The PDK used here is ASAP7 with modified .lib files: the timing, capacitance and power values were changed, while the .lef, .gds and wire RC files are unchanged. All results below are for the modified .lib, and differ from what the original PDK gives.

<file path="config.mk">
export PLATFORM = asap7
export DESIGN_NAME = udp_recv
export DESIGN_NICKNAME = d
export VERILOG_FILES = /design/src/rtl/udp_recv.sv
export SDC_FILE = /design/constraint.sdc
export NUM_CORES = 1
export LEC_CHECK = 0
export ABC_AREA = 1
export BC_NLDM_LIB_FILES = /design/modified/asap7sc7p5t_AO_RVT_FF_nldm_211120.lib /design/modified/asap7sc7p5t_INVBUF_RVT_FF_nldm_220122.lib /design/modified/asap7sc7p5t_OA_RVT_FF_nldm_211120.lib /design/modified/asap7sc7p5t_SIMPLE_RVT_FF_nldm_211120.lib /design/modified/asap7sc7p5t_SEQ_RVT_FF_nldm_220123.lib
export BUFFER_PORTS_ARGS = -buffer_cell BUFx2_ASAP7_75t_R
export CAP_MARGIN = 5
export CORE_MARGIN = 1
export CORE_UTILIZATION = 45
export CORNER = BC
export DETAILED_ROUTE_END_ITERATION = 6
export HOLD_SLACK_MARGIN = 10.0
export PLACE_DENSITY = 0.69
export SLEW_MARGIN = 20
export SYNTH_ARGS = -nofsm -noshare
export SYNTH_HDL_FRONTEND = slang
export SYNTH_SLANG_ARGS = --single-unit
</file>
<file path="constraint.sdc">
# times in ps, capacitances in fF
create_clock -name clk -period 1625 [get_ports clk]
set_input_delay 406.25 -clock clk [delete_from_list [all_inputs] [get_ports clk]]
set_output_delay 406.25 -clock clk [all_outputs]
set_load 5 [all_outputs]
</file>
<file path="src/rtl/udp_recv.sv">
// udp_recv: byte-wide GMII receiver for Ethernet/IPv4/UDP frames.
// Filters the headers, streams the UDP payload and reports a CRC32 verdict at end of frame.
module udp_recv (
    input  logic        clk,
    input  logic        rst,
    input  logic [7:0]  i_data,
    input  logic        i_rx_dv,
    input  logic [47:0] i_my_mac,
    input  logic [31:0] i_my_ip,
    input  logic [15:0] i_my_port,
    output logic [7:0]  o_data,
    output logic        o_data_vl,
    output logic [47:0] o_src_mac,
    output logic [31:0] o_src_ip,
    output logic [15:0] o_src_port,
    output logic [15:0] o_data_len,
    output logic        o_pkt_done,
    output logic        o_pkt_ok
);
    localparam logic [31:0] CRC_POLY    = 32'hEDB88320;
    localparam logic [31:0] CRC_INIT    = 32'hFFFFFFFF;
    localparam logic [31:0] CRC_RESIDUE = 32'hDEBB20E3;
    localparam logic [15:0] MIN_UDP_LEN = 16'd8;
    localparam logic [15:0] MAX_UDP_LEN = 16'd1480;

    typedef enum logic [3:0] {
        IDLE, PREAMBLE, ETH_HDR, IP_HDR, UDP_HDR, PAYLOAD, TAIL, DROP, DONE
    } state_t;

    state_t      state_q, state_d;
    logic [10:0] cnt_q, cnt_d;
    logic [39:0] sh_q, sh_d;
    logic [31:0] crc_q, crc_d;
    logic [15:0] csum_q, csum_d;
    logic        bad_q, bad_d;
    logic [47:0] mac_q, mac_d;
    logic [31:0] ip_q, ip_d;
    logic [15:0] port_q, port_d;
    logic [15:0] len_q, len_d;

    logic [7:0]  o_data_q, o_data_d;
    logic        o_data_vl_q, o_data_vl_d;
    logic [47:0] o_src_mac_q, o_src_mac_d;
    logic [31:0] o_src_ip_q, o_src_ip_d;
    logic [15:0] o_src_port_q, o_src_port_d;
    logic [15:0] o_data_len_q, o_data_len_d;
    logic        o_pkt_done_q, o_pkt_done_d;
    logic        o_pkt_ok_q, o_pkt_ok_d;

    logic [47:0] win;
    logic [10:0] cnt_inc;
    logic [16:0] csum_add;
    logic [15:0] csum_fold;
    logic [31:0] crc_upd;

    function automatic logic [31:0] crc_byte(input logic [31:0] crc, input logic [7:0] d);
        logic [31:0] c;
        c = crc ^ {24'h0, d};
        for (int i = 0; i < 8; i++) begin
            c = c[0] ? ((c >> 1) ^ CRC_POLY) : (c >> 1);
        end
        return c;
    endfunction

    // Sliding window of the most recent header bytes, newest byte in [7:0].
    assign win       = {sh_q, i_data};
    assign cnt_inc   = (&cnt_q) ? cnt_q : cnt_q + 11'd1;
    assign csum_add  = {1'b0, csum_q} + {1'b0, win[15:0]};
    assign csum_fold = csum_add[15:0] + {15'h0, csum_add[16]};
    assign crc_upd   = crc_byte(crc_q, i_data);

    always_comb begin
        state_d      = state_q;
        cnt_d        = i_rx_dv ? cnt_inc : cnt_q;
        sh_d         = i_rx_dv ? win[39:0] : sh_q;
        crc_d        = crc_q;
        csum_d       = csum_q;
        bad_d        = bad_q;
        mac_d        = mac_q;
        ip_d         = ip_q;
        port_d       = port_q;
        len_d        = len_q;
        o_data_d     = o_data_q;
        o_data_vl_d  = 1'b0;
        o_src_mac_d  = o_src_mac_q;
        o_src_ip_d   = o_src_ip_q;
        o_src_port_d = o_src_port_q;
        o_data_len_d = o_data_len_q;
        o_pkt_done_d = 1'b0;
        o_pkt_ok_d   = o_pkt_ok_q;

        unique case (state_q)
            IDLE: begin
                crc_d = CRC_INIT;
                if (i_rx_dv) state_d = (i_data == 8'h55) ? PREAMBLE : DROP;
            end
            PREAMBLE: begin
                crc_d = CRC_INIT;
                if (!i_rx_dv) begin
                    state_d = IDLE;
                end else if (i_data == 8'hD5) begin
                    state_d = ETH_HDR;
                    bad_d   = 1'b0;
                    csum_d  = 16'h0;
                end else if (i_data != 8'h55) begin
                    state_d = DROP;
                end
            end
            ETH_HDR: begin
                if (!i_rx_dv) begin
                    state_d = IDLE;
                end else begin
                    crc_d = crc_upd;
                    if (cnt_q == 11'd5 && win != i_my_mac && win != 48'hFFFF_FFFF_FFFF) bad_d = 1'b1;
                    if (cnt_q == 11'd11) mac_d = win;
                    if (cnt_q == 11'd13) begin
                        if (win[15:0] != 16'h0800) bad_d = 1'b1;
                        state_d = bad_d ? DROP : IP_HDR;
                    end
                end
            end
            IP_HDR: begin
                if (!i_rx_dv) begin
                    state_d = IDLE;
                end else begin
                    crc_d = crc_upd;
                    if (cnt_q[0]) csum_d = csum_fold;
                    if (cnt_q == 11'd0 && i_data != 8'h45) bad_d = 1'b1;
                    if (cnt_q == 11'd9 && i_data != 8'd17) bad_d = 1'b1;
                    if (cnt_q == 11'd15) ip_d = win[31:0];
                    if (cnt_q == 11'd19) begin
                        if (win[31:0] != i_my_ip || csum_fold != 16'hFFFF) bad_d = 1'b1;
                        state_d = bad_d ? DROP : UDP_HDR;
                    end
                end
            end
            UDP_HDR: begin
                if (!i_rx_dv) begin
                    state_d = IDLE;
                end else begin
                    crc_d = crc_upd;
                    if (cnt_q == 11'd1) port_d = win[15:0];
                    if (cnt_q == 11'd3 && win[15:0] != i_my_port) bad_d = 1'b1;
                    if (cnt_q == 11'd5) len_d = win[15:0];
                    if (cnt_q == 11'd7) begin
                        if (len_q < MIN_UDP_LEN || len_q > MAX_UDP_LEN) bad_d = 1'b1;
                        if (bad_d) begin
                            state_d = DROP;
                        end else begin
                            o_src_mac_d  = mac_q;
                            o_src_ip_d   = ip_q;
                            o_src_port_d = port_q;
                            o_data_len_d = len_q - MIN_UDP_LEN;
                            state_d      = (len_q == MIN_UDP_LEN) ? TAIL : PAYLOAD;
                        end
                    end
                end
            end
            PAYLOAD: begin
                if (!i_rx_dv) begin
                    // Truncated inside the payload: always a failing verdict.
                    state_d      = DONE;
                    o_pkt_done_d = 1'b1;
                    o_pkt_ok_d   = 1'b0;
                end else begin
                    crc_d       = crc_upd;
                    o_data_d    = i_data;
                    o_data_vl_d = 1'b1;
                    if (cnt_q == o_data_len_q[10:0] - 11'd1) state_d = TAIL;
                end
            end
            TAIL: begin
                if (!i_rx_dv) begin
                    state_d      = DONE;
                    o_pkt_done_d = 1'b1;
                    o_pkt_ok_d   = (crc_q == CRC_RESIDUE) && (cnt_q >= 11'd4);
                end else begin
                    crc_d = crc_upd;
                end
            end
            DROP: begin
                if (!i_rx_dv) state_d = IDLE;
            end
            DONE: begin
                state_d = IDLE;
            end
            default: state_d = IDLE;
        endcase

        if (state_d != state_q) cnt_d = 11'd0;
    end

    always_ff @(posedge clk or posedge rst) begin
        if (rst) begin
            state_q      <= IDLE;
            cnt_q        <= 11'd0;
            sh_q         <= 40'h0;
            crc_q        <= CRC_INIT;
            csum_q       <= 16'h0;
            bad_q        <= 1'b0;
            mac_q        <= 48'h0;
            ip_q         <= 32'h0;
            port_q       <= 16'h0;
            len_q        <= 16'h0;
            o_data_q     <= 8'h0;
            o_data_vl_q  <= 1'b0;
            o_src_mac_q  <= 48'h0;
            o_src_ip_q   <= 32'h0;
            o_src_port_q <= 16'h0;
            o_data_len_q <= 16'h0;
            o_pkt_done_q <= 1'b0;
            o_pkt_ok_q   <= 1'b0;
        end else begin
            state_q      <= state_d;
            cnt_q        <= cnt_d;
            sh_q         <= sh_d;
            crc_q        <= crc_d;
            csum_q       <= csum_d;
            bad_q        <= bad_d;
            mac_q        <= mac_d;
            ip_q         <= ip_d;
            port_q       <= port_d;
            len_q        <= len_d;
            o_data_q     <= o_data_d;
            o_data_vl_q  <= o_data_vl_d;
            o_src_mac_q  <= o_src_mac_d;
            o_src_ip_q   <= o_src_ip_d;
            o_src_port_q <= o_src_port_d;
            o_data_len_q <= o_data_len_d;
            o_pkt_done_q <= o_pkt_done_d;
            o_pkt_ok_q   <= o_pkt_ok_d;
        end
    end

    assign o_data     = o_data_q;
    assign o_data_vl  = o_data_vl_q;
    assign o_src_mac  = o_src_mac_q;
    assign o_src_ip   = o_src_ip_q;
    assign o_src_port = o_src_port_q;
    assign o_data_len = o_data_len_q;
    assign o_pkt_done = o_pkt_done_q;
    assign o_pkt_ok   = o_pkt_ok_q;
endmodule

</file>
<file path="asap7_excerpts/config.mk">
# From asap7/config.mk (excerpt)
# A value set with ?= is a default, which the design's own settings replace.
export DONT_USE_CELLS          = *x1p*_ASAP7* *xp*_ASAP7*
export DONT_USE_CELLS          += SDF* ICG*
export MIN_ROUTING_LAYER       ?= M2
export MIN_CLK_ROUTING_LAYER   ?= M4
export MAX_ROUTING_LAYER       ?= M7
</file>
<file path="asap7_excerpts/tech.lef">
# From asap7/lef/asap7_tech_1x_201209.lef (excerpt)
LAYER M1
  TYPE ROUTING ;
  DIRECTION VERTICAL ;
  PITCH 0.036 ;
  WIDTH 0.018 ;
END M1
LAYER M2
  TYPE ROUTING ;
  DIRECTION HORIZONTAL ;
  WIDTH 0.018 ;
  PITCH 0.045 0.036 ;
END M2
LAYER M3
  TYPE ROUTING ;
  DIRECTION VERTICAL ;
  PITCH 0.036 ;
  WIDTH 0.018 ;
END M3
LAYER M4
  TYPE ROUTING ;
  DIRECTION HORIZONTAL ;
  PITCH 0.048 ;
  WIDTH 0.024 ;
END M4
LAYER M5
  TYPE ROUTING ;
  DIRECTION VERTICAL ;
  PITCH 0.048 ;
  WIDTH 0.024 ;
END M5
LAYER M6
  TYPE ROUTING ;
  DIRECTION HORIZONTAL ;
  PITCH 0.064 ;
  WIDTH 0.032 ;
END M6
LAYER M7
  TYPE ROUTING ;
  DIRECTION VERTICAL ;
  PITCH 0.064 ;
  WIDTH 0.032 ;
  TYPE ROUTING ;
  DIRECTION VERTICAL ;
END M7
# From asap7/lef/asap7sc7p5t_28_R_1x_220121a.lef (excerpt)
SITE asap7sc7p5t
  CLASS CORE ;
  SIZE 0.054 BY 0.270 ;
END asap7sc7p5t
</file>
<file path="asap7_excerpts/setRC.tcl">
# From asap7/setRC.tcl (excerpt)
# kohm/um and fF/um, for estimates until the routed wires are extracted.
set_layer_rc -layer M2 -resistance 4.62311E-02 -capacitance 1.84542E-01
set_layer_rc -layer M3 -resistance 3.63251E-02 -capacitance 1.53955E-01
set_layer_rc -layer M4 -resistance 2.03083E-02 -capacitance 1.89434E-01
set_layer_rc -layer M5 -resistance 1.93005E-02 -capacitance 1.71593E-01
set_layer_rc -layer M6 -resistance 1.18619E-02 -capacitance 1.76146E-01
set_layer_rc -layer M7 -resistance 1.25311E-02 -capacitance 1.47030E-01
set_wire_rc -signal -resistance 3.23151E-02 -capacitance 1.73323E-01
set_wire_rc -clock -resistance 5.13971E-02 -capacitance 1.44549E-01
</file>
<file path="asap7_excerpts/modified/cells.lib">
/* modified .lib (not the original values) */
/* Excerpt of the modified library that the flow read. It holds, for a selection of cell families,
   the type with the most instances after synthesis (run 1). Some cells of the worst setup path
   after synthesis (run 1) are included. Delay tables are given for some arcs of that path, cut to
   the rows and columns near its slews and loads. Further tables are examples, with their first few
   index points only. Units and nominal conditions, the same in each file, are given once. Other
   cells, attributes and tables are omitted. */
/* /design/modified/asap7sc7p5t_AO_RVT_FF_nldm_211120.lib (modified) */
library (asap7sc7p5t_AO_RVT_FF_nldm_211120) {
  delay_model : table_lookup;
  capacitive_load_unit (1,ff);
  leakage_power_unit : "1pW";
  time_unit : "1ps";
  voltage_unit : "1V";
  input_threshold_pct_fall : 50;
  input_threshold_pct_rise : 50;
  nom_voltage : 0.77;
  output_threshold_pct_fall : 50;
  output_threshold_pct_rise : 50;
  slew_lower_threshold_pct_fall : 10;
  slew_lower_threshold_pct_rise : 10;
  slew_upper_threshold_pct_fall : 90;
  slew_upper_threshold_pct_rise : 90;
  lu_table_template (delay_template_7x7_x1) {
    variable_1 : input_net_transition;
    variable_2 : total_output_net_capacitance;
  }
  power_lut_template (power_template_7x7_x1) {
    variable_1 : input_transition_time;
    variable_2 : total_output_net_capacitance;
  }
  cell (AO21x1_ASAP7_75t_R) {
    area : 0.08748;
    leakage_power () {
      value : 36.0866;
    }
    pin (Y) {
      direction : output;
      function : "(A1 * A2) + (B)";
      max_capacitance : 46.08;
      internal_power () {
        related_pin : "B";
        when : "(!A1 * !A2)";
        rise_power (power_template_7x7_x1) {
          index_1 ("5, 10, 20");
          index_2 ("0.72, 1.44, 2.88");
          values ( \
            "0.130791, 0.136944, 0.14228", \
            "0.124511, 0.129574, 0.135097", \
            "0.120834, 0.125424, 0.131256" \
          );
        }
      }
    }
    pin (A1) {
      direction : input;
      capacitance : 0.564207;
    }
    pin (A2) {
      direction : input;
      capacitance : 0.577097;
    }
    pin (B) {
      direction : input;
      capacitance : 0.577361;
    }
  }
  cell (AOI21x1_ASAP7_75t_R) {
    area : 0.11664;
    pin (Y) {
      direction : output;
      function : "(!A1 * !B) + (!A2 * !B)";
      max_capacitance : 23.04;
      timing () {
        related_pin : "A2";
        timing_sense : negative_unate;
        timing_type : combinational;
        cell_rise (delay_template_7x7_x1) {
          index_1 ("5, 10, 20");
          index_2 ("2.88, 5.76");
          values ( \
            "11.8252, 18.4054", \
            "12.9247, 19.5018", \
            "15.0866, 21.7287" \
          );
        }
      }
    }
    pin (A1) {
      direction : input;
      capacitance : 1.12821;
    }
    pin (A2) {
      direction : input;
      capacitance : 0.991691;
    }
    pin (B) {
      direction : input;
      capacitance : 1.12987;
    }
  }
}
/* /design/modified/asap7sc7p5t_INVBUF_RVT_FF_nldm_220122.lib (modified) */
library (asap7sc7p5t_INVBUF_RVT_FF_nldm_211120) {
  lu_table_template (delay_template_7x7_x1) {
    variable_1 : input_net_transition;
    variable_2 : total_output_net_capacitance;
  }
  cell (BUFx12f_ASAP7_75t_R) {
    area : 0.26244;
    pin (Y) {
      direction : output;
      function : "A";
      max_capacitance : 368.64;
      timing () {
        related_pin : "A";
        timing_sense : positive_unate;
        timing_type : combinational;
        cell_fall (delay_template_7x7_x1) {
          index_1 ("10, 20");
          index_2 ("11.52, 23.04, 46.08");
          values ( \
            "14.0427, 16.6857, 21.3479", \
            "16.7638, 19.4225, 24.0973" \
          );
        }
      }
    }
    pin (A) {
      direction : input;
      capacitance : 3.07007;
    }
  }
  cell (BUFx2_ASAP7_75t_R) {
    area : 0.0729;
    leakage_power () {
      value : 53.9267;
    }
    pin (Y) {
      direction : output;
      function : "A";
      max_capacitance : 92.16;
    }
    pin (A) {
      direction : input;
      capacitance : 0.68091;
    }
  }
  cell (INVx1_ASAP7_75t_R) {
    area : 0.04374;
    leakage_power () {
      value : 13.6988;
    }
    pin (Y) {
      direction : output;
      function : "!A";
      max_capacitance : 46.08;
    }
    pin (A) {
      direction : input;
      capacitance : 0.594833;
    }
  }
  cell (INVx2_ASAP7_75t_R) {
    area : 0.05832;
    pin (Y) {
      direction : output;
      function : "!A";
      max_capacitance : 92.16;
      timing () {
        related_pin : "A";
        timing_sense : negative_unate;
        timing_type : combinational;
        cell_rise (delay_template_7x7_x1) {
          index_1 ("10, 20, 40");
          index_2 ("1.44, 2.88, 5.76, 11.52");
          values ( \
            "5.08473, 6.90871, 9.98762, 16.1708", \
            "6.68975, 9.12295, 12.8295, 19.0098", \
            "8.89218, 12.1104, 17.1397, 24.5782" \
          );
        }
      }
    }
    pin (A) {
      direction : input;
      capacitance : 1.14879;
    }
  }
}
/* /design/modified/asap7sc7p5t_OA_RVT_FF_nldm_211120.lib (modified) */
library (asap7sc7p5t_OA_RVT_FF_nldm_211120) {
  lu_table_template (delay_template_7x7_x1) {
    variable_1 : input_net_transition;
    variable_2 : total_output_net_capacitance;
  }
  cell (OA21x2_ASAP7_75t_R) {
    area : 0.10206;
    pin (Y) {
      direction : output;
      function : "(A1 * B) + (A2 * B)";
      max_capacitance : 92.16;
      timing () {
        related_pin : "A1";
        timing_sense : positive_unate;
        timing_type : combinational;
        cell_rise (delay_template_7x7_x1) {
          index_1 ("20, 40");
          index_2 ("1.44, 2.88");
          values ( \
            "13.2539, 14.922", \
            "15.9885, 17.6984" \
          );
        }
      }
    }
    pin (A1) {
      direction : input;
      capacitance : 0.77913;
    }
    pin (A2) {
      direction : input;
      capacitance : 0.817097;
    }
    pin (B) {
      direction : input;
      capacitance : 0.801764;
    }
  }
  cell (OAI21x1_ASAP7_75t_R) {
    area : 0.11664;
    leakage_power () {
      value : 40.2928;
    }
    pin (Y) {
      direction : output;
      function : "(!A1 * !A2) + (!B)";
      max_capacitance : 46.08;
    }
    pin (A1) {
      direction : input;
      capacitance : 1.5614;
    }
    pin (A2) {
      direction : input;
      capacitance : 1.35944;
    }
    pin (B) {
      direction : input;
      capacitance : 1.7374;
    }
  }
}
/* /design/modified/asap7sc7p5t_SIMPLE_RVT_FF_nldm_211120.lib (modified) */
library (asap7sc7p5t_SIMPLE_RVT_FF_nldm_250407) {
  lu_table_template (delay_template_7x7) {
    variable_1 : input_net_transition;
    variable_2 : total_output_net_capacitance;
  }
  power_lut_template (power_template_7x7) {
    variable_1 : input_transition_time;
    variable_2 : total_output_net_capacitance;
  }
  cell (AND2x2_ASAP7_75t_R) {
    area : 0.08748;
    cell_leakage_power : 36.5558;
    leakage_power () {
      value : 36.5558;
    }
    pin (Y) {
      direction : output;
      function : "(A * B)";
      max_capacitance : 92.16;
      timing () {
        related_pin : "A";
        timing_sense : positive_unate;
        timing_type : combinational;
        cell_rise (delay_template_7x7) {
          index_1 ("5, 10, 20");
          index_2 ("1.44, 2.88, 5.76");
          values ( \
            "13.0472, 15.2813, 19.1351", \
            "13.9181, 16.15, 19.9987", \
            "15.4723, 17.7161, 21.5762" \
          );
        }
      }
    }
    pin (A) {
      direction : input;
      capacitance : 0.571182;
    }
    pin (B) {
      direction : input;
      capacitance : 0.582781;
    }
  }
  cell (FAx1_ASAP7_75t_R) {
    area : 0.20412;
    pin (CON) {
      direction : output;
      function : "(!A * !B) + (!A * !CI) + (!B * !CI)";
      max_capacitance : 46.08;
    }
    pin (SN) {
      direction : output;
      function : "(A * B * !CI) + (A * !B * CI) + (!A * B * CI) + (!A * !B * !CI)";
      max_capacitance : 46.08;
      timing () {
        related_pin : "CI";
        timing_sense : non_unate;
        timing_type : combinational;
        cell_rise (delay_template_7x7) {
          index_1 ("5, 10, 20");
          index_2 ("2.88, 5.76");
          values ( \
            "44.859, 75.0528", \
            "46.1629, 76.3989", \
            "48.7491, 79.0352" \
          );
        }
      }
    }
    pin (A) {
      direction : input;
      capacitance : 1.81852;
    }
    pin (B) {
      direction : input;
      capacitance : 1.99536;
    }
    pin (CI) {
      direction : input;
      capacitance : 1.46965;
    }
  }
  cell (MAJx2_ASAP7_75t_R) {
    area : 0.13122;
    cell_leakage_power : 50.3055;
    leakage_power () {
      value : 50.3055;
    }
    pin (Y) {
      direction : output;
      function : "(A * B) + (A * C) + (B * C)";
      max_capacitance : 92.16;
    }
    pin (A) {
      direction : input;
      capacitance : 0.587479;
    }
    pin (B) {
      direction : input;
      capacitance : 1.11312;
    }
    pin (C) {
      direction : input;
      capacitance : 0.958583;
    }
  }
  cell (NAND2x1_ASAP7_75t_R) {
    area : 0.08748;
    cell_leakage_power : 28.4789;
    leakage_power () {
      value : 28.4789;
    }
    pin (Y) {
      direction : output;
      function : "(!A) + (!B)";
      max_capacitance : 46.08;
    }
    pin (A) {
      direction : input;
      capacitance : 0.992662;
    }
    pin (B) {
      direction : input;
      capacitance : 0.994106;
    }
  }
  cell (NAND2x2_ASAP7_75t_R) {
    area : 0.1458;
    pin (Y) {
      direction : output;
      function : "(!A) + (!B)";
      max_capacitance : 92.16;
      timing () {
        related_pin : "A";
        timing_sense : negative_unate;
        timing_type : combinational;
        cell_rise (delay_template_7x7) {
          index_1 ("5, 10");
          index_2 ("2.88, 5.76");
          values ( \
            "10.1087, 14.1818", \
            "11.8336, 15.9327" \
          );
        }
      }
    }
    pin (A) {
      direction : input;
      capacitance : 1.93116;
    }
    pin (B) {
      direction : input;
      capacitance : 2.04402;
    }
  }
  cell (NOR2x1_ASAP7_75t_R) {
    area : 0.08748;
    cell_leakage_power : 33.0285;
    leakage_power () {
      value : 33.0285;
    }
    pin (Y) {
      direction : output;
      function : "(!A * !B)";
      max_capacitance : 46.08;
      internal_power () {
        related_pin : "B";
        rise_power (power_template_7x7) {
          index_1 ("5, 10, 20");
          index_2 ("0.72, 1.44, 2.88");
          values ( \
            "0.91496, 0.936105, 0.953111", \
            "0.891451, 0.908986, 0.932095", \
            "0.887296, 0.896194, 0.910931" \
          );
        }
      }
    }
    pin (A) {
      direction : input;
      capacitance : 0.926024;
    }
    pin (B) {
      direction : input;
      capacitance : 0.938561;
    }
  }
  cell (NOR2x2_ASAP7_75t_R) {
    area : 0.1458;
    pin (Y) {
      direction : output;
      function : "(!A * !B)";
      max_capacitance : 92.16;
      timing () {
        related_pin : "B";
        timing_sense : negative_unate;
        timing_type : combinational;
        cell_fall (delay_template_7x7) {
          index_1 ("5, 10, 20");
          index_2 ("1.44, 2.88, 5.76");
          values ( \
            "4.4011, 5.78101, 8.39445", \
            "5.4053, 6.89005, 9.53385", \
            "6.70124, 8.66475, 11.8101" \
          );
        }
      }
    }
    pin (A) {
      direction : input;
      capacitance : 1.79206;
    }
    pin (B) {
      direction : input;
      capacitance : 1.89259;
    }
  }
  cell (OR4x1_ASAP7_75t_R) {
    area : 0.10206;
    cell_leakage_power : 27.9989;
    leakage_power () {
      value : 27.9989;
    }
    pin (Y) {
      direction : output;
      function : "(A) + (B) + (C) + (D)";
      max_capacitance : 46.08;
      timing () {
        related_pin : "A";
        timing_sense : positive_unate;
        timing_type : combinational;
        cell_rise (delay_template_7x7) {
          index_1 ("5, 10");
          index_2 ("0.72, 1.44, 2.88");
          values ( \
            "5.94077, 7.16738, 9.46779", \
            "6.7896, 8.01769, 10.3248" \
          );
        }
      }
    }
    pin (A) {
      direction : input;
      capacitance : 0.643791;
    }
    pin (B) {
      direction : input;
      capacitance : 0.601372;
    }
    pin (C) {
      direction : input;
      capacitance : 0.600087;
    }
    pin (D) {
      direction : input;
      capacitance : 0.617834;
    }
  }
  cell (TIEHIx1_ASAP7_75t_R) {
    area : 0.04374;
    cell_leakage_power : 0.389181;
    leakage_power () {
      value : 0.389181;
    }
    pin (H) {
      direction : output;
      function : "1";
    }
  }
  cell (XOR2x2_ASAP7_75t_R) {
    area : 0.16038;
    cell_leakage_power : 91.4776;
    leakage_power () {
      value : 91.4776;
    }
    pin (Y) {
      direction : output;
      function : "(A * !B) + (!A * B)";
      max_capacitance : 92.16;
      timing () {
        related_pin : "A";
        timing_sense : non_unate;
        timing_type : combinational;
        cell_rise (delay_template_7x7) {
          index_1 ("10, 20");
          index_2 ("2.88, 5.76");
          values ( \
            "26.765, 31.1016", \
            "29.2823, 33.6216" \
          );
        }
      }
    }
    pin (A) {
      direction : input;
      capacitance : 1.12528;
    }
    pin (B) {
      direction : input;
      capacitance : 1.22237;
    }
  }
}
/* /design/modified/asap7sc7p5t_SEQ_RVT_FF_nldm_220123.lib (modified) */
library (asap7sc7p5t_SEQ_RVT_FF_nldm_220123) {
  lu_table_template (delay_template_7x7) {
    variable_1 : input_net_transition;
    variable_2 : total_output_net_capacitance;
  }
  power_lut_template (passive_power_template_7x1) {
    variable_1 : input_transition_time;
  }
  cell (DFFASRHQNx1_ASAP7_75t_R) {
    area : 0.37908;
    leakage_power () {
      value : 139.19;
    }
    pin (QN) {
      direction : output;
      function : "IQN";
      max_capacitance : 46.08;
      timing () {
        related_pin : "CLK";
        timing_sense : non_unate;
        timing_type : rising_edge;
        cell_rise (delay_template_7x7) {
          index_1 ("5, 10, 20");
          index_2 ("0.72, 1.44");
          values ( \
            "29.1857, 31.9759", \
            "30.3826, 33.1808", \
            "32.5218, 35.3203" \
          );
        }
      }
    }
    pin (CLK) {
      direction : input;
      capacitance : 0.583656;
      internal_power () {
        when : "(!D * !RESETN * !SETN * !QN)";
        rise_power (passive_power_template_7x1) {
          index_1 ("5, 10, 20");
          values ( \
            "0.464955, 0.458227, 0.451711" \
          );
        }
      }
    }
    pin (D) {
      direction : input;
      capacitance : 0.723178;
    }
    pin (RESETN) {
      direction : input;
      capacitance : 0.931374;
    }
    pin (SETN) {
      direction : input;
      capacitance : 1.35077;
    }
    ff (IQN,IQNN) {
      clear : "!SETN";
      clocked_on : "CLK";
      next_state : "!D";
      preset : "!RESETN";
    }
  }
}
</file>
(results with the modified .lib)
### Cells and area after synthesis (run 1), for the excerpt's cell types

Cells by type
* NOR2x1: number 485, area of all instances 42.428 sq um
* DFFASRHQNx1: number 338, area of all instances 128.129 sq um
* INVx1: number 328, area of all instances 14.347 sq um
* AO21x1: number 298, area of all instances 26.069 sq um
* XOR2x2: number 84, area of all instances 13.472 sq um
* NAND2x1: number 74, area of all instances 6.474 sq um
* BUFx2: number 70, area of all instances 5.103 sq um
* OAI21x1: number 45, area of all instances 5.249 sq um
* OR4x1: number 38, area of all instances 3.878 sq um
* AOI21x1: number 34, area of all instances 3.966 sq um
* OA21x2: number 32, area of all instances 3.266 sq um
* NOR2x2: number 29, area of all instances 4.228 sq um
* AND2x2: number 27, area of all instances 2.362 sq um
* INVx2: number 13, area of all instances 0.758 sq um
* NAND2x2: number 4, area of all instances 0.583 sq um
* BUFx12f: number 2, area of all instances 0.525 sq um
* MAJx2: number 2, area of all instances 0.262 sq um
* FAx1: number 1, area of all instances 0.204 sq um
* TIEHIx1: number 1, area of all instances 0.044 sq um
* types not in the excerpt (25): number 251, area of all instances 34.569 sq um
* all cells: number 2156, area of all instances 295.916 sq um

### Cell delays on the worst setup path before layout (run 1)

Ideal clock, no wire load.

* path kind: input -> register
* input arrival: 406.2 ps

Arc by arc
* INVx3: timing arc A to Y, edges fall to rise, input slew 0.0 ps, load capacitance 7.13 fF, cell delay 6.3 ps, output arrival 412.5 ps
* NOR2x2: timing arc B to Y, edges rise to fall, input slew 12.2 ps, load capacitance 2.96 fF, cell delay 7.3 ps, output arrival 419.9 ps
* FAx1: timing arc CI to SN, edges fall to rise, input slew 12.2 ps, load capacitance 4.52 fF, cell delay 64.0 ps, output arrival 483.8 ps
* NOR2x1: timing arc A to Y, edges rise to fall, input slew 76.7 ps, load capacitance 1.15 fF, cell delay 15.0 ps, output arrival 498.8 ps
* INVx2: timing arc A to Y, edges fall to rise, input slew 17.1 ps, load capacitance 2.50 fF, cell delay 7.9 ps, output arrival 506.7 ps
* NOR2x1: timing arc B to Y, edges rise to fall, input slew 9.5 ps, load capacitance 2.28 fF, cell delay 8.2 ps, output arrival 514.9 ps
* INVx2: timing arc A to Y, edges fall to rise, input slew 13.0 ps, load capacitance 3.93 fF, cell delay 8.8 ps, output arrival 523.7 ps
* NOR2x2: timing arc B to Y, edges rise to fall, input slew 11.8 ps, load capacitance 1.87 fF, cell delay 6.1 ps, output arrival 529.8 ps
* NAND2x2: timing arc A to Y, edges fall to rise, input slew 8.7 ps, load capacitance 3.60 fF, cell delay 12.4 ps, output arrival 542.2 ps
* NOR2x1: timing arc B to Y, edges rise to fall, input slew 18.4 ps, load capacitance 1.72 fF, cell delay 8.9 ps, output arrival 551.1 ps
* XOR2x2: timing arc A to Y, edges fall to rise, input slew 11.0 ps, load capacitance 3.22 fF, cell delay 27.5 ps, output arrival 578.6 ps
* NOR3x1: timing arc B to Y, edges rise to fall, input slew 13.8 ps, load capacitance 0.99 fF, cell delay 8.7 ps, output arrival 587.3 ps
* AOI21x1: timing arc A2 to Y, edges fall to rise, input slew 10.7 ps, load capacitance 3.77 fF, cell delay 15.1 ps, output arrival 602.4 ps
* OA21x2: timing arc A1 to Y, edges rise to rise, input slew 24.7 ps, load capacitance 1.89 fF, cell delay 14.4 ps, output arrival 616.8 ps
* NOR2x2: timing arc B to Y, edges rise to fall, input slew 6.8 ps, load capacitance 4.25 fF, cell delay 7.4 ps, output arrival 624.2 ps
* BUFx12f: timing arc A to Y, edges fall to fall, input slew 12.1 ps, load capacitance 24.10 fF, cell delay 17.5 ps, output arrival 641.7 ps
* NOR3x2: timing arc B to Y, edges fall to rise, input slew 14.1 ps, load capacitance 0.72 fF, cell delay 6.9 ps, output arrival 648.6 ps

* arrival time: 648.6 ps
* required time: 1613.3 ps
* slack: 964.7 ps

(results with the modified .lib)
==> results of run 1 <==
[cell type report]
type                            count  area [sq um]
Fill cell                        3398         313.3
Multi-Input combinational cell   1380         144.5
Sequential cell                   338         128.1
Timing Repair Buffer              239         18.21
Inverter                          355         16.33
Tie cell                          338         14.78
Tap cell                          236         6.882
Clock buffer                       19         5.657
Clock inverter                     12         1.793
[stage by stage]
stage / hold slack, ps / instance area (sq um) / power (mW) / std cells
floorplan: 28.84 / 310.7 / 1.030 / 2493
global placement: 30.34 / 328.2 / 1.064 / 2884
detailed placement: 29.85 / 328.2 / 1.070 / 2884
CTS: 26.51 / 335.6 / 1.337 / 2915
global route: 30.66 / 336.3 / 1.370 / 2917
finish: 26.76 / 336.3 / 1.339 / 2917
[synth_stat cells (all sizes together)]
cell,number
AND2,27
AND3,20
AND4,8
AND5,10
AO21,298
AO22,5
AO221,2
AO32,6
AOI21,34
AOI22,11
BUF,82
DFFASRHQN,338
FA,1
INV,355
MAJ,2
NAND2,78
NOR2,514
NOR3,28
OA21,32
OA211,4
OA22,8
OAI21,45
OAI22,6
OR2,16
OR3,12
OR4,39
OR5,14
TIEHI,1
XNOR2,74
XOR2,86
[registers in the layout, indices dropped and copies added (netlist names), 3 cells and up]
register / cells
o_src_ip: 32
o_src_mac: 48
csum_q: 16
ip_q: 32
o_data: 8
len_q: 16
port_q: 16
mac_q: 48
crc_q: 32
o_src_port: 16
sh_q: 40
o_data_len: 16
state_q: 3
cnt_q: 11
[logic make-up (layout without fill, tap and decap cells)]
logic type / after synthesis / after routing
simple gates: 766 / 766
buf+inv: 437 / 625
flops: 338 / 338
xor+xnor: 160 / 160
other cells: 1 / 338
compound gates: 451 / 451
fa+ha+maj: 3 / 3
[worst max-delay path, cell delays in order]
cell     delay, ps
BUFx2           27
XNOR2x2         26
AND4x1          20
AND5x1          33
OAI21x1          8
NOR2x1          17
INVx1            8
NOR2x1          32
INVx3           45
BUFx3           53
NOR2x1          13
AO21x1          12
[worst min-delay path by stage]
stage                     end  slack, ps  cells past startpoint
2_1_floorplan  o_data_len[11]         29                      1
3_3_place_gp   o_data_len[13]         30                      1
3_5_place_dp   o_data_len[13]         30                      1
4_1_cts         o_data_len[1]         27                      1
5_1_grt         o_data_len[1]         31                      1
6_report        o_data_len[1]         27                      1
[layer usage]
layer  vias to the layer above  GRT usage, %
M7                           -             0
M6                           0             0
M5                           0         1.689
M4                         179         2.846
M3                        1388         22.00
M2                       11370         26.48
M1                        7443             -
[power breakdown]
part	total, mW	switching [mW]	internal [mW]
Combinational	0.608	0.290	0.318
Clock	0.272	0.126	0.146
Sequential	0.459	0.0486	0.411
==> impl_metrics.toml, run 1 <==
[yosys]
synth_cell_type_count = 44
synthXorXnorAreaFrac_pct = 8.682
yosys-top-cells-area = "DFFASRHQNx1 (43%), NOR2x1 (14%), AO21x1 (8.8%)"
yosys.area.top_type = "DFFASRHQNx1"
netlist_instances = 2156
synth_compound_area_share_pct = 14.97
synthSimpleGateAreaFrac_pct = 25.01
synth_top_area_share_pct = 43.30
synth-adder-area-share_pct = 0.1577
synth_comb_area_leader = "simple AND/OR/NAND/NOR gates"
synth.avg_cell_area_sq_um = 0.1373
yosysSeqAreaShare_pct = 43.30
yosysWarnings = 1
synth-seq-cells = 338
mappedNetlistArea_sq_um = 295.9

[layout]
drive_gt1_share_pct = 21.93
diodes = 0
fin_util_pct = 51.77
final_cell_mix = "NOR2x1 (485), DFFASRHQNx1 (338), TIEHIx1 (338), INVx1 (330), AO21x1 (298)"
nets = 2778
final_common_cell = "NOR2x1"
syn_to_final_growth_pct = 13.64

[detailed_routing]
wl_m2_um = 2641
viasPerCell = 6.986
drtIter0Drc = 444
routed-wl-m3_um = 3398
m4_wirelength_um = 782
wirelength_um = 7019
drc_errors = 0
drt-wirelength-per-cell_um = 2.406
antenna_left = 0
vias = 20380
dr.pass1.iters = 6
routed.top_layer = "M5"

[grt]
grt_max_degree = 110
gr-total-overflow = 0
grt_pass1_vias = 18250
grt_first_pass_wirelength_um = 10480
track_usage_pct = 10.83

[floorplan]
die-area_sq_um = 764.1
rows = 94
start_util_pct = 45.55
die_x_um = 27.64
die_h_um = 27.64
io_pins = 230
core_area_sq_um = 649.6

[cts]
postCtsSetupRepairBufs = 0
hold_buffers = 0
h-tree-depth = 1
cts.sinks = 338
tritoncts = "built"
cts_buffer_depth = 3
insertion_delay_ps = 67
ctsResizeCount = 0
root_buffer = "BUFx8"
numCtsBuffers = 18
clk_pin_slew_ps = 17

[timing]
post-route-period-util_pct = 45.52
fmax_ghz = 1.352
clock_skew_ps = 8.929
setup_viol = 0
setup_tns_ps = 0
worst_slack_ps = 885.3
maxSlewViolCount = 0
fin_crit_ps = 739.7
worst_pin_slew_ps = 238.5
hold_viol_final = 0
slew_headroom_pct = 25.46
rsz0062_at_grt = "false"

[setup_path]
crit_fanout = 86
rr_endpoint = "o_src_mac[27]"
cp.required_ps = 1675
path_class = "in2reg"
cp.arrival_ps = 789
startpoint = "i_data[7]"
r2r_cells = 12
r2r_start = "sh_q[3]"
end_kind = "flip-flop"
crit_path_start_kind = "input port"
crit_end = "o_src_mac[27]"
r2r_slack_ps = 1170

[job]
maxCapViolations = 0

[place]
io_buffers = 229
dpl_worst_slack_ps = 849.3
routabilityCongestion = 0.5933
hpwlAfterDp_um = 5342

[power_and_ir_drop]
power_leakage_nw = 105.2
ir_worst_vdd_mv = 2.105
power_density_nw_per_um2 = 3982

[run_status]
outcome = "finished clean"

[hold_path]
min-delay-start = "len_q[1]"
hp-class = "reg2reg"
(Power assumes the default switching activity.)
==> run 2, diff against run 1 <==
ABC_AREA = 0   (was 1)
PLACE_DENSITY = 0.72   (was 0.69)
clock period = 640 ps   (was 1625 ps; I/O delays follow)
(results with the modified .lib)
==> run 2 against run 1 <==
Net effect: clock skew up 0.23 ps; area after synthesis down 4.1%; sequential share of layout area is 1.6 points higher; routed wire length decreased by 3.9%; largest cell class unchanged; first-iteration DRC count increased by 7.9%; synthesized cell count down 13%; via count down 3.9%; die area fell by 3.8%; largest power group unchanged.
==> impl_metrics.toml, run 2 <==
[yosys]
synth_top_flop_cell = "DFFASRHQNx1"
yosysWarnings = 1
yosysSeqAreaShare_pct = 45.16
netlist_instances = 1869
synth.avg_cell_area_sq_um = 0.1518
yosysMostFrequentCell = "DFFASRHQNx1"
synthTopCellsByCount = "DFFASRHQNx1 (338), NAND2x1 (271), OA21x2 (247)"
yosys.area.top_type = "DFFASRHQNx1"
async_flop_share_pct = 100.0
synth_compound_area_share_pct = 18.26
synthSimpleGateAreaFrac_pct = 18.47
synth-adder-area-share_pct = 0.2107
synth_top_area_share_pct = 45.16
synth_cell_type_count = 46
mappedNetlistArea_sq_um = 283.7
synth_comb_area_leader = "simple AND/OR/NAND/NOR gates"
synth-seq-cells = 338
yosys-top-cells-area = "DFFASRHQNx1 (45%), OA21x2 (8.9%), NAND2x1 (8.4%)"
synthXorXnorAreaFrac_pct = 11.92

[setup_path]
max_stage_delay_ps = 46
slowest_stage = "BUFx3"
end_kind = "flip-flop"
cp_num_buf_inv = 3
path_delay_family = "simple AND/OR/NAND/NOR gates"
crit_fanout = 49
crit_path_start_kind = "input port"
path_class = "in2reg"
cp.arrival_ps = 466
cp_cell_sequence = "BUFx2 > BUFx3 > AND3x1 > AND2x2 > NAND2x1 > NOR3x2 > BUFx3 > NAND2x1 > OA21x2"
cp.required_ps = 690

[cts]
tritoncts = "built"
cts.sinks = 338
cts_buffer_depth = 3
hold_buffers = 0
numCtsBuffers = 18
root_buffer = "BUFx8"
postCtsSetupRepairBufs = 0
clk_pin_slew_ps = 14
insertion_delay_ps = 67
h-tree-depth = 1
ctsResizeCount = 0

[timing]
maxSlewViolCount = 0
worst_slack_ps = 223.6
rsz0062_at_grt = "false"
hold_viol_final = 0
post-route-period-util_pct = 65.07
worst_pin_slew_ps = 216.4
slew_headroom_pct = 32.36
setup_tns_ps = 0
clock_skew_ps = 9.158
fmax_ghz = 2.401
fin_crit_ps = 416.4
setup_viol = 0

[detailed_routing]
drt-wirelength-per-cell_um = 2.623
wl_m2_um = 2446
wirelength_um = 6745
vias = 19570
dr.pass1.iters = 4
drc_errors = 0
m4_wirelength_um = 779
antenna_left = 0
drtIter0Drc = 479
viasPerCell = 7.613
routed-wl-m3_um = 3324

[power_and_ir_drop]
power.total_mw = 3.759
power_leakage_nw = 99.61
ir_worst_vdd_mv = 8.271
power_density_nw_per_um2 = 11640

[job]
maxCapViolations = 0

[floorplan]
core_area_sq_um = 622.4
die-area_sq_um = 734.9
io_pins = 230
rows = 92
die_h_um = 27.11
start_util_pct = 45.59
die_x_um = 27.11

[layout]
diodes = 0
syn_to_final_growth_pct = 13.86
fin_area_sq_um = 323.0
final_cell_mix = "DFFASRHQNx1 (338), TIEHIx1 (338), NAND2x1 (270), OA21x2 (247), BUFx2 (229)"
nets = 2483
drive_gt1_share_pct = 35.94

[place]
io_buffers = 229
routabilityCongestion = 0.6130
dpl_worst_slack_ps = 174.1
hpwlAfterDp_um = 5033
placed_area_sq_um = 314.8

[hold_path]
hp-class = "reg2reg"

[grt]
grt_max_degree = 89
grt_pass1_vias = 17460
gr-total-overflow = 0
track_usage_pct = 10.84
grt_first_pass_wirelength_um = 10070

[run_status]
outcome = "finished clean"
-- run 2: cell types whose count changed after synthesis, moves of 46 or more --
cell,change
OA21x2,+215
NAND2x1,+197
XNOR2x2,+46
AND2x2,+57
NOR2x1,-467
AO21x1,-266
INVx1,-124
-- run 2: metrics by stage --
stage / instances / util [%] / hold slack, ps
after floorplan: 2206 / - / 28.60
after global placement: 2535 / 50.52 / 30.19
after detailed placement: 2537 / 50.58 / 30.23
after CTS: 2569 / 51.80 / 30.27
after global routing: 2571 / 51.90 / 31.01
final: 2571 / 51.90 / 29.87
-- run 2: final timing paths --
path	startpoint	endpoint	slack (ps)	cells after the start
worst min-delay path	crc_q[18]	crc_q[18]	30	1
worst max register to register	sh_q[4]	o_src_mac[43]	281	8
worst max-delay path	i_rx_dv	o_src_mac[43]	224	9
max in group asynchronous	rst	sh_q[20]	360	4
worst min register to register	crc_q[18]	crc_q[18]	30	1
min in group asynchronous	rst	o_data_len[11]	98	2
-- run 2: cell type report --
class	instances	area, sq um
fill	3137	299.3
multi-input combinational	1226	138.8
sequential	338	128.1
timing repair buffer	249	19.32
tie	338	14.78
inverter	204	8.996
tap	184	5.365
clock buffer	18	5.336
clock inverter	14	2.289
-- run 2: logic make-up after synthesis --
group,Yosys count
other cells,1
simple gates,557
flops,338
compound gates,455
xor+xnor,210
fa+ha+maj,4
buf+inv,304
-- run 2: layer usage --
layer | vias to the layer above | share of wire [%] | track usage (%)
M3 | 1444 | 49 | 22.34
M5 | 0 | 2.9 | 1.793
M2 | 11070 | 36 | 26.12
M1 | 6857 | - | -
M4 | 201 | 12 | 2.738
M7 | - | 0 | 0
M6 | 0 | 0 | 0
-- run 2: power by group --
group | switching (mW) | internal, mW | total, mW
clock | 0.326 | 0.358 | 0.684
sequential | 0.148 | 1.08 | 1.23
combinational | 0.732 | 1.12 | 1.85
==> run 3, diff against run 2 <==
PLACE_DENSITY = 0.69   (was 0.72)
clock period = 388 ps   (was 640 ps; I/O delays follow)
(results with the modified .lib)
==> run 3 against run 2 <==
Net effect: worst setup slack worse by 170 ps; clock power grew 67%; sequential power is 63% higher; clock skew increased by 2.2 ps; critical path type is now reg2reg; power increased by 66%; worst hold slack improved by 0.44 ps; core utilization up 0.44 points.
==> impl_metrics.toml, run 3 (same netlist as run 2, synthesis figures left out) <==
[timing]
worst_pin_slew_ps = 249.7
clock_skew_ps = 11.40
maxSlewViolCount = 0
fmax_ghz = 2.969
setup_viol = 0
post-route-period-util_pct = 86.80
slew_headroom_pct = 21.95
hold_viol_final = 0
setup_tns_ps = 0
rsz0062_at_grt = "false"
fin_crit_ps = 336.8

[floorplan]
die_x_um = 27.11
start_util_pct = 45.59
io_pins = 230
die-area_sq_um = 734.9
rows = 92
core_area_sq_um = 622.4
die_h_um = 27.11

[cts]
numCtsBuffers = 18
ctsResizeCount = 0
root_buffer = "BUFx8"
clk_pin_slew_ps = 15
insertion_delay_ps = 70
cts_buffer_depth = 3
hold_buffers = 0
h-tree-depth = 1
postCtsSetupRepairBufs = 0
cts.sinks = 338
tritoncts = "built"

[setup_path]
crit_fanout = 5
cp.arrival_ps = 391
crit_path_start_kind = "flip-flop"
path_class = "reg2reg"
cp.required_ps = 442
r2r_cells = 14
end_kind = "flip-flop"

[layout]
final_cell_mix = "DFFASRHQNx1 (338), TIEHIx1 (338), NAND2x1 (270), OA21x2 (247), BUFx2 (229)"
nets = 2518
syn_to_final_growth_pct = 14.83
diodes = 0
fill_cells = 3168
drive_gt1_share_pct = 36.99
final_cell_count_no_fill = 2606

[grt]
grtUsagem2_pct = 26.57
gr-total-overflow = 0
grt_first_pass_wirelength_um = 10250
use_m3_pct = 22.33
busiest_layer = "M2"
grt_max_degree = 107
grt_pass1_vias = 17610
track_usage_pct = 10.97
grt_use_m4_pct = 3.378

[job]
maxCapViolations = 0

[place]
io_buffers = 229
dpl.cell_count = 2573
routabilityCongestion = 0.6140
hpwlAfterDp_um = 5200

[hold_path]
hp-class = "reg2reg"
hold_depth = 1

[detailed_routing]
drtIter0Drc = 586
drt-wirelength-per-cell_um = 2.626
viasPerCell = 7.508
vias = 19570
wirelength_um = 6844
antenna_left = 0
dr.pass1.iters = 4
drc_errors = 0

[power_and_ir_drop]
power_leakage_nw = 101.3
power_density_nw_per_um2 = 19140
ir_worst_vdd_mv = 10.50

[run_status]
outcome = "finished clean"
-- run 3: cell count changes in the layout (fill, tap and decap cells not counted) --
cell / delta
CKINVDCx16: -1
INVx3: -1
BUFx6f: +7
BUFx10: -1
BUFx3: +30
CKINVDCx12: -1
CKINVDCx8: +1
INVx1: -3
INVx5: +1
CKINVDCx6p67: -1
INVx4: +1
INVx2: +3
-- run 3: worst paths after layout --
kind                            from        endpoint  slack (ps)
setup / recovery           csum_q[0]           bad_q          51
min in group asynchronous        rst  o_data_len[15]          41
setup reg to reg           csum_q[0]           bad_q          51
max in group asynchronous        rst       crc_q[27]         174
hold reg to reg             o_pkt_ok        o_pkt_ok          30
hold / removal              o_pkt_ok        o_pkt_ok          30
-- run 3: cell type report --
class	count	area [sq um]	share of cell area, %
clock inverter	13	1.604	0.4923
tie	338	14.78	4.538
clock buffer	19	5.657	1.736
tap	184	5.365	1.647
sequential	338	128.1	39.33
multi-input combinational	1226	138.8	42.61
inverter	204	8.996	2.761
timing repair buffer	284	22.44	6.887
-- run 3: layer usage --
| layer | part of all wire (%) | wire (um) |
|---|---|---|
| M3 | 49 | 3343 |
| M5 | 2.3 | 158 |
| M4 | 12 | 794 |
| M7 | 0 | 0 |
| M2 | 37 | 2543 |
| M6 | 0.058 | 4 |
-- run 3: critical path, stage by stage, from the launching register on --
cell	delay, ps
DFFASRHQNx1	47
INVx1	12
AND2x2	16
FAx1	27
NAND2x1	15
AO221x1	27
AND4x2	31
OA21x2	14
AOI211x1	21
XNOR2x2	30
AND5x1	31
AO211x2	19
OR4x1	9
AO21x1	13
OA21x2	10
-- run 3: metrics by stage --
stage	power (mW)	setup WS, ps	utilization, %	hold slack (ps)	area (sq um)
5_1_grt	6.371	45.31	52.35	31.30	325.8
3_3_place_gp	5.082	12.05	51.08	29.90	317.9
4_1_cts	6.227	57.14	52.30	30.60	325.5
6_report	6.236	51.21	52.35	30.31	325.8
2_1_floorplan	4.836	12.05	-	28.60	298.5
3_5_place_dp	5.112	8.856	51.13	30.46	318.2
-- run 3: power breakdown --
group | internal (mW) | switching, mW | leakage, nW
sequential | 1.78 | 0.233 | 28.7
combinational | 1.85 | 1.24 | 68.8
clock | 0.609 | 0.526 | 3.82
